## config.mk

```make
export PLATFORM = asap7
export DESIGN_NAME = display_scanner
export DESIGN_NICKNAME = d
export VERILOG_FILES = /design/src/rtl/display_scanner.sv
export SDC_FILE = /design/constraint.sdc
export NUM_CORES = 1
export LEC_CHECK = 0
export ABC_AREA = 0
export ABC_CLOCK_PERIOD_IN_PS = 260
export BUFFER_PORTS_ARGS = -buffer_cell BUFx3_ASAP7_75t_R
export CAP_MARGIN = 10
export CORE_MARGIN = 1.5
export CORE_UTILIZATION = 52
export CORNER = TC
export DETAILED_ROUTE_END_ITERATION = 12
export HOLD_SLACK_MARGIN = 12.0
export MAX_ROUTING_LAYER = M5
export PLACE_DENSITY_LB_ADDON = 0.3
export SLEW_MARGIN = 5
export SYNTH_ARGS = -nofsm -noshare
export SYNTH_HDL_FRONTEND = slang
export SYNTH_SLANG_ARGS = --single-unit
```

## constraint.sdc

```tcl
# times in ps, capacitances in fF
create_clock -name clk -period 260 [get_ports clk]
set_input_delay 52 -clock clk [delete_from_list [all_inputs] [get_ports clk]]
set_output_delay 52 -clock clk [all_outputs]
set_load 1 [all_outputs]
```

## src/rtl/display_scanner.sv

```systemverilog
// Time-multiplexed seven-segment scanner: one digit enabled per PRESCALE-cycle slot,
// with a double-buffered display value swapped only at frame boundaries.

module display_scanner_digit #(
  parameter int DIGITS = 4,
  parameter int K      = 0,
  parameter int IW     = 2
) (
  input  logic [DIGITS-1:0][3:0] disp,
  input  logic [IW-1:0]          idx,
  input  logic                   lz_en,
  output logic                   en
);
  logic [4*DIGITS-1:0] flat;
  logic [4*DIGITS-1:0] upper;
  logic                blank;

  assign flat  = disp;
  assign upper = flat >> (4*K);
  // Digit 0 is never blanked so that an all-zero value still shows "0".
  assign blank = lz_en && (K != 0) && (upper == '0);
  assign en    = (idx == IW'(K)) && !blank;
endmodule

module display_scanner #(
  parameter int DIGITS   = 4,
  parameter int PRESCALE = 1000
) (
  input  logic                  clk,
  input  logic                  reset,
  input  logic                  load,
  input  logic [4*DIGITS-1:0]   value,
  input  logic                  lz_en,
  output logic [3:0]            bcd,
  output logic [DIGITS-1:0]     digit_en,
  output logic                  frame_done,
  output logic                  pending
);
  localparam int PW = (PRESCALE > 1) ? $clog2(PRESCALE) : 1;
  localparam int IW = (DIGITS > 1) ? $clog2(DIGITS) : 1;

  logic [PW-1:0]          pcnt;
  logic [IW-1:0]          idx;
  logic [DIGITS-1:0][3:0] shadow;
  logic [DIGITS-1:0][3:0] disp;
  logic                   slot_end;
  logic                   frame_end;

  assign slot_end  = (pcnt == PW'(PRESCALE-1));
  assign frame_end = slot_end && (idx == IW'(DIGITS-1));

  always_ff @(posedge clk) begin
    if (reset) begin
      pcnt       <= '0;
      idx        <= '0;
      shadow     <= '0;
      disp       <= '0;
      pending    <= 1'b0;
      frame_done <= 1'b0;
    end else begin
      pcnt       <= slot_end ? '0 : pcnt + 1'b1;
      frame_done <= frame_end;
      if (slot_end)
        idx <= frame_end ? '0 : idx + 1'b1;
      // A load on the boundary still hands the older shadow to disp; the new
      // value waits for the next boundary.
      if (frame_end && pending)
        disp <= shadow;
      if (load) begin
        shadow  <= value;
        pending <= 1'b1;
      end else if (frame_end) begin
        pending <= 1'b0;
      end
    end
  end

  assign bcd = disp[idx];

  for (genvar k = 0; k < DIGITS; k++) begin : g_digit
    display_scanner_digit #(.DIGITS(DIGITS), .K(k), .IW(IW)) u_digit (
      .disp  (disp),
      .idx   (idx),
      .lz_en (lz_en),
      .en    (digit_en[k])
    );
  end
endmodule

```

==> impl_results.md, run 1 <==
* Status: finished with violations
* Failing checks: negative setup slack
* M3 GRT Util at 9.72%
* Die X-Extent at 10.6 µm
* Worst vdd ir at 2690 µV
* Unrepaired setup endpoints after global routing: true
* Slew @ Worst Pin at 58.4 ps
* Final setup viols at 11
* TritonRoute pass-1 iters at 3
* Most Frequent Cell on Critical Path: AND5x1
* DR vias at 2020
* Flops & latches, synth at 46
* Routed WL per cell at 1.52 µm
* Buffer and inverter count on the worst path at 2
* Number of H-tree levels at 2
* Critical Path AT at 254 ps
* Endpoints failing hold at 0
* CTS Buffer Depth at 2
* Final nets at 297
* Post-route DRC violation count at 0
* R2R cell count at 5
* Die height at 10.6 µm
* Setup_tns at -285 ps
* Cell variety after synth at 23
* Gr usage total at 7.38%
* Core Rows at 27
* Largest net degree at the start of global routing at 33
* Worst endpoint required time at 208 ps
* Worst Setup End Kind: output port
* Slew Viols, Final at 0
* Worst Path Max Fanout at 2
* Clock Latency Late Sink at 58 ps
* Hold WC Path Type: in2reg
* Iteration-0 DRC Markers at 64
* WS Path Type: reg2out
* Total of max-cap violations at 0
* Gr ovfl total at 0
* IO buf count at 29
* LEAKAGE at 36.9 nW
* Post-route total power at 0.000351 W
* Clock sink total at 46
* Register area share after synthesis at 44.8%
* Commonest non-fill, non-tap cell in the layout: BUFx3
* Core Area at 55.1 µm²
* Most Crowded Layer GR: M2
* First-pass GRT wire length at 824 µm
* Worst-path clk slew at 45 ps
* Max-slew headroom at 81.7%
* Total CTS buffers at 5
* Vias per cell at 6.08
* CTS tree: built
* IO Pins at 30
* Post-route ant nets at 0
* Post-Route Skew at 5.44 ps
* M4 GRT Util at 1.98%
* Fraction of layout cells with a size suffix above 1 at 46.8%
* Startpoint Class: flip-flop
* Worst path top cell family by delay: simple AND/OR/NAND/NOR gates
* Number of global-route vias before repair at 1823
* Clk root buf: BUFx2
* Post-Synthesis Cells at 223
* Final worst slack at -45.6 ps
* Min Tclk post-route at 306 ps
* Crit path cell chain: AND5x1 > AND5x1 > INVx1 > AND3x1 > BUFx3
* Gpl congestion at 0.543
* Area Growth Syn to Fin at 22.9%
* Initial Util at 54.3%
* Total Routed Length at 505 µm
* Pwr dens at 9550 nW/µm²
* Synth Net Count at 243
* Ys Warns at 1
* Critical Path Stages at 5
* ANT cells at 0
* Mapped cell area at 29.9 µm²
* Setup WS pre-CTS at 3.13 ps
* Highest clock rate at 3270 MHz
* Die area at 112 µm²
* Final period util at 118%
* CP peak stage delay at 61 ps
* Syn Area/Cell at 0.134 µm²
* Post-DP HPWL at 380 µm
* Commonest cells after routing, fill and taps aside: BUFx3 (47), DFFHQNx1 (46), OA211x2 (28)
* Crit-path slowest cell: DFFHQNx1
* M2 usage at 14.2%
* Worst Hold Path Cells at 2
synth_stat cells:
master,n,area [µm²]
XOR2x2,3,0.481
OR4x1,2,0.204
BUFx6f,1,0.146
INVx1,24,1.05
AOI211x1,9,1.57
BUFx3,2,0.175
BUFx2,17,1.24
AND4x1,1,0.102
OAI21x1,2,0.233
OR5x2,1,0.131
AND2x2,6,0.525
OR2x2,5,0.437
OA211x2,28,3.27
NAND2x1,27,2.36
NOR2x1,4,0.350
NOR2x2,1,0.146
AND3x1,9,0.787
AO21x1,8,0.700
OR3x1,14,1.22
OR5x1,1,0.117
OA21x2,10,1.02
AND5x1,2,0.233
DFFHQNx1,46,13.4
kinds of logic (layout without fill, tap and decap cells):
kind of cell	count (synthesis)	in the layout	share of synthesized area [%]
AO/OA/AOI/OAI	57	57	22.7
XOR/XNOR	3	3	1.61
buffers and inverters	44	99	8.72
flip-flops	46	46	44.8
AND/OR/NAND/NOR	73	73	22.1
state kept, by name, summed over array words and instances, names as in the netlist:
signal      cells
frame_done      1
pending         1
disp           16
idx             2
pcnt           10
shadow         16
worst reg2reg max path, stage delays in order (launching register included):
cell and delay (ps):
DFFHQNx1 61, OR3x1 35, OR5x2 75, BUFx6f 30
OR3x1 29, OA211x2 35
final cells by class:
cell class                 instances  area [µm²]
clock buffer                       5       0.365
fill                             296        18.3
timing repair buffer              67        6.15
sequential                        46        13.4
inverter                          24        1.06
clock inverter                     3       0.248
multi-input combinational        133        14.0
tap                               54        1.57
layer usage:
metal  wire, µm  vias to the layer above
M7            0                        -
M6            0                        0
M5           16                        0
M4           40                       15
M3          219                       90
M2          228                     1048
M1            -                      867
stage by stage:
step                      hold WS [ps]  cells  utilization, %  area, µm²
after global routing              12.1    332            66.7       36.8
after floorplan                   57.1    223               -       30.0
after global placement            58.3    305            62.4       34.4
final                             16.9    332            66.7       36.8
after CTS                         15.2    321            64.7       35.6
after detailed placement          58.8    305            62.4       34.4
repair_timing:
item	in CTS	in global routing
pin swaps	6	6
resized for setup	3	6
gates cloned	3	0
setup endpoints to repair	9	22
setup buffers	3	1
hold buffers	2	10
endpoints found under the hold margin	9	10
power by group:
group / internal (W) / total [W] / switching, W / leakage (nW)
combinational: 0.0000207 / 0.0000346 / 0.0000138 / 26.1
sequential: 0.000214 / 0.000219 / 0.00000472 / 10.2
clock: 0.0000256 / 0.0000980 / 0.0000725 / 0.622
final timing paths:
kind | start | endpoint | slack, ps
setup / recovery | disp[12]$_SDFFE_PP0P_ | digit_en[2] | -46
hold / removal | value[7] | shadow[7]$_SDFFE_PP0P_ | 17
setup reg to reg | pcnt[7]$_SDFF_PP0_ | disp[2]$_SDFFE_PP0P_ | -3
hold reg to reg | shadow[10]$_SDFFE_PP0P_ | disp[10]$_SDFFE_PP0P_ | 56
No activity file was read; power rests on OpenSTA's default activity.
==> run 2, diff against run 1 <==
--- a/config.mk
+++ b/config.mk
@@ -6,11 +6,11 @@
 export NUM_CORES = 1
 export LEC_CHECK = 0
 export ABC_AREA = 0
-export ABC_CLOCK_PERIOD_IN_PS = 260
+export ABC_CLOCK_PERIOD_IN_PS = 377
 export BUFFER_PORTS_ARGS = -buffer_cell BUFx3_ASAP7_75t_R
 export CAP_MARGIN = 10
 export CORE_MARGIN = 1.5
-export CORE_UTILIZATION = 52
+export CORE_UTILIZATION = 60
 export CORNER = TC
 export DETAILED_ROUTE_END_ITERATION = 12
 export HOLD_SLACK_MARGIN = 12.0
==> constraint.sdc (replaced) <==
# times in ps, capacitances in fF
create_clock -name clk -period 377 [get_ports clk]
set_input_delay 75.4 -clock clk [delete_from_list [all_inputs] [get_ports clk]]
set_output_delay 75.4 -clock clk [all_outputs]
set_load 1 [all_outputs]
==> impl_results.md, run 2 (synthesis gave the netlist of run 1 again) <==
* LEAKAGE at 29.8 nW
* Pwr dens at 7140 nW/µm²
* Final period util at 93.4%
* WS Path Type: reg2out
* Slew @ Worst Pin at 123 ps
* Worst Setup End Kind: output port
* Fraction of layout cells with a size suffix above 1 at 38.7%
* First-pass GRT wire length at 750 µm
* CTS Buffer Depth at 2
* Final nets at 262
* Final worst slack at 24.7 ps
* WHS at 31.8 ps
* Total Routed Length at 453 µm
* Startpoint Class: flip-flop
* Post-DP HPWL at 353 µm
* Post-cts sizing count at 0
* Setup WS pre-CTS at 57.8 ps
* Clock Latency Late Sink at 57 ps
* Min Tclk post-route at 352 ps
* Final setup viols at 0
* ANT cells at 0
* Critical Path AT at 277 ps
* # fillers at 260
* Area Growth Syn to Fin at 11.1%
* Gr usage total at 7.42%
* Routed WL per cell at 1.55 µm
* Gr ovfl total at 0
* Status: complete, no violations
* Die X-Extent at 10.1 µm
* Largest net degree at the start of global routing at 33
* Commonest non-fill, non-tap cell in the layout: DFFHQNx1
* Post-CTS Setup Inserts at 0
* Hold WC Path Type: in2reg
* Worst vdd ir at 1810 µV
* Worst-path clk slew at 44 ps
* Vias per cell at 6.33
* Initial Util at 63.1%
* Setup_tns at 0 ps
* Core Rows at 25
* Iteration-0 DRC Markers at 30
* Post-cts hold buffer count at 0
* TritonRoute pass-1 iters at 3
* Post-Route Skew at 6.18 ps
* IO Pins at 30
* Die area at 101 µm²
* Total of max-cap violations at 0
* Post-route ant nets at 0
* Commonest cells after routing, fill and taps aside: DFFHQNx1 (46), BUFx3 (32), OA211x2 (28)
* M4 Wirelength at 35 µm
* CTS tree: built
* Unrepaired setup endpoints after global routing: false
* M3 WL at 189 µm
* Clock sink total at 46
* Core Area at 47.4 µm²
* Post-route DRC violation count at 0
* Top Registers: disp (16), shadow (16), pcnt (10)
* Worst endpoint required time at 302 ps
* Slew Viols, Final at 0
* Die height at 10.1 µm
* Total CTS buffers at 5
* Highest clock rate at 2840 MHz
* Worst Path Max Fanout at 10
* Number of global-route vias before repair at 1652
* Number of H-tree levels at 2
* Endpoints failing hold at 0
* Max-slew headroom at 61.4%
* Clk root buf: BUFx2
* Gpl congestion at 0.591
* DR vias at 1855
* IO buf count at 29
* WL M2 at 212 µm
run 2: path summary, 6_finish.rpt:
kind / start / to / slack (ps) / depth (start not counted)
setup reg to reg: pcnt[0]$_SDFF_PP0_ / disp[3]$_SDFFE_PP0P_ / 53 / 4
setup / recovery: idx[1]$_SDFFE_PP0P_ / bcd[1] / 25 / 4
hold / removal: reset / disp[8]$_SDFFE_PP0P_ / 32 / 2
hold reg to reg: shadow[8]$_SDFFE_PP0P_ / disp[8]$_SDFFE_PP0P_ / 52 / 1
run 2: area by class of cell:
type	count	area, µm²	share of cell area, %
timing repair buffer	32	2.80	8.42
clock inverter	3	0.248	0.746
tap	50	1.46	4.39
clock buffer	5	0.365	1.10
sequential	46	13.4	40.4
multi-input combinational	133	13.9	41.8
inverter	24	1.05	3.16
run 2: metrics by stage:
step                      instances  cell area (µm²)  total power [W]  utilization (%)
after detailed placement        285             32.6         0.000177             68.8
after global placement          285             32.6         0.000177             68.8
after CTS                       293             33.2         0.000237             70.1
after floorplan                 223             29.9         0.000171                -
final                           293             33.2         0.000237             70.1
after global routing            293             33.2         0.000242             70.1
run 2: critical path, cell delays in order, from the launching register on:
cell      delay [ps]
DFFHQNx1          91
INVx1             37
OA211x2           49
AO21x1            23
BUFx3             19
run 2: routing by layer:
metal  GRT usage (%)  part of all wire (%)  vias up
M2              14.3                    47      967
M7                 -                     0        -
M5              2.21                   3.5        0
M6                 -                     0        0
M1                 -                     -      797
M3              9.43                    42       77
M4              2.22                   7.7       14
run 2: report_power, final:
group          switching, W   total, W  internal (W)
clock network     0.0000487  0.0000663     0.0000176
registers        0.00000379   0.000151      0.000148
logic            0.00000797  0.0000195     0.0000115
total             0.0000604   0.000237      0.000177
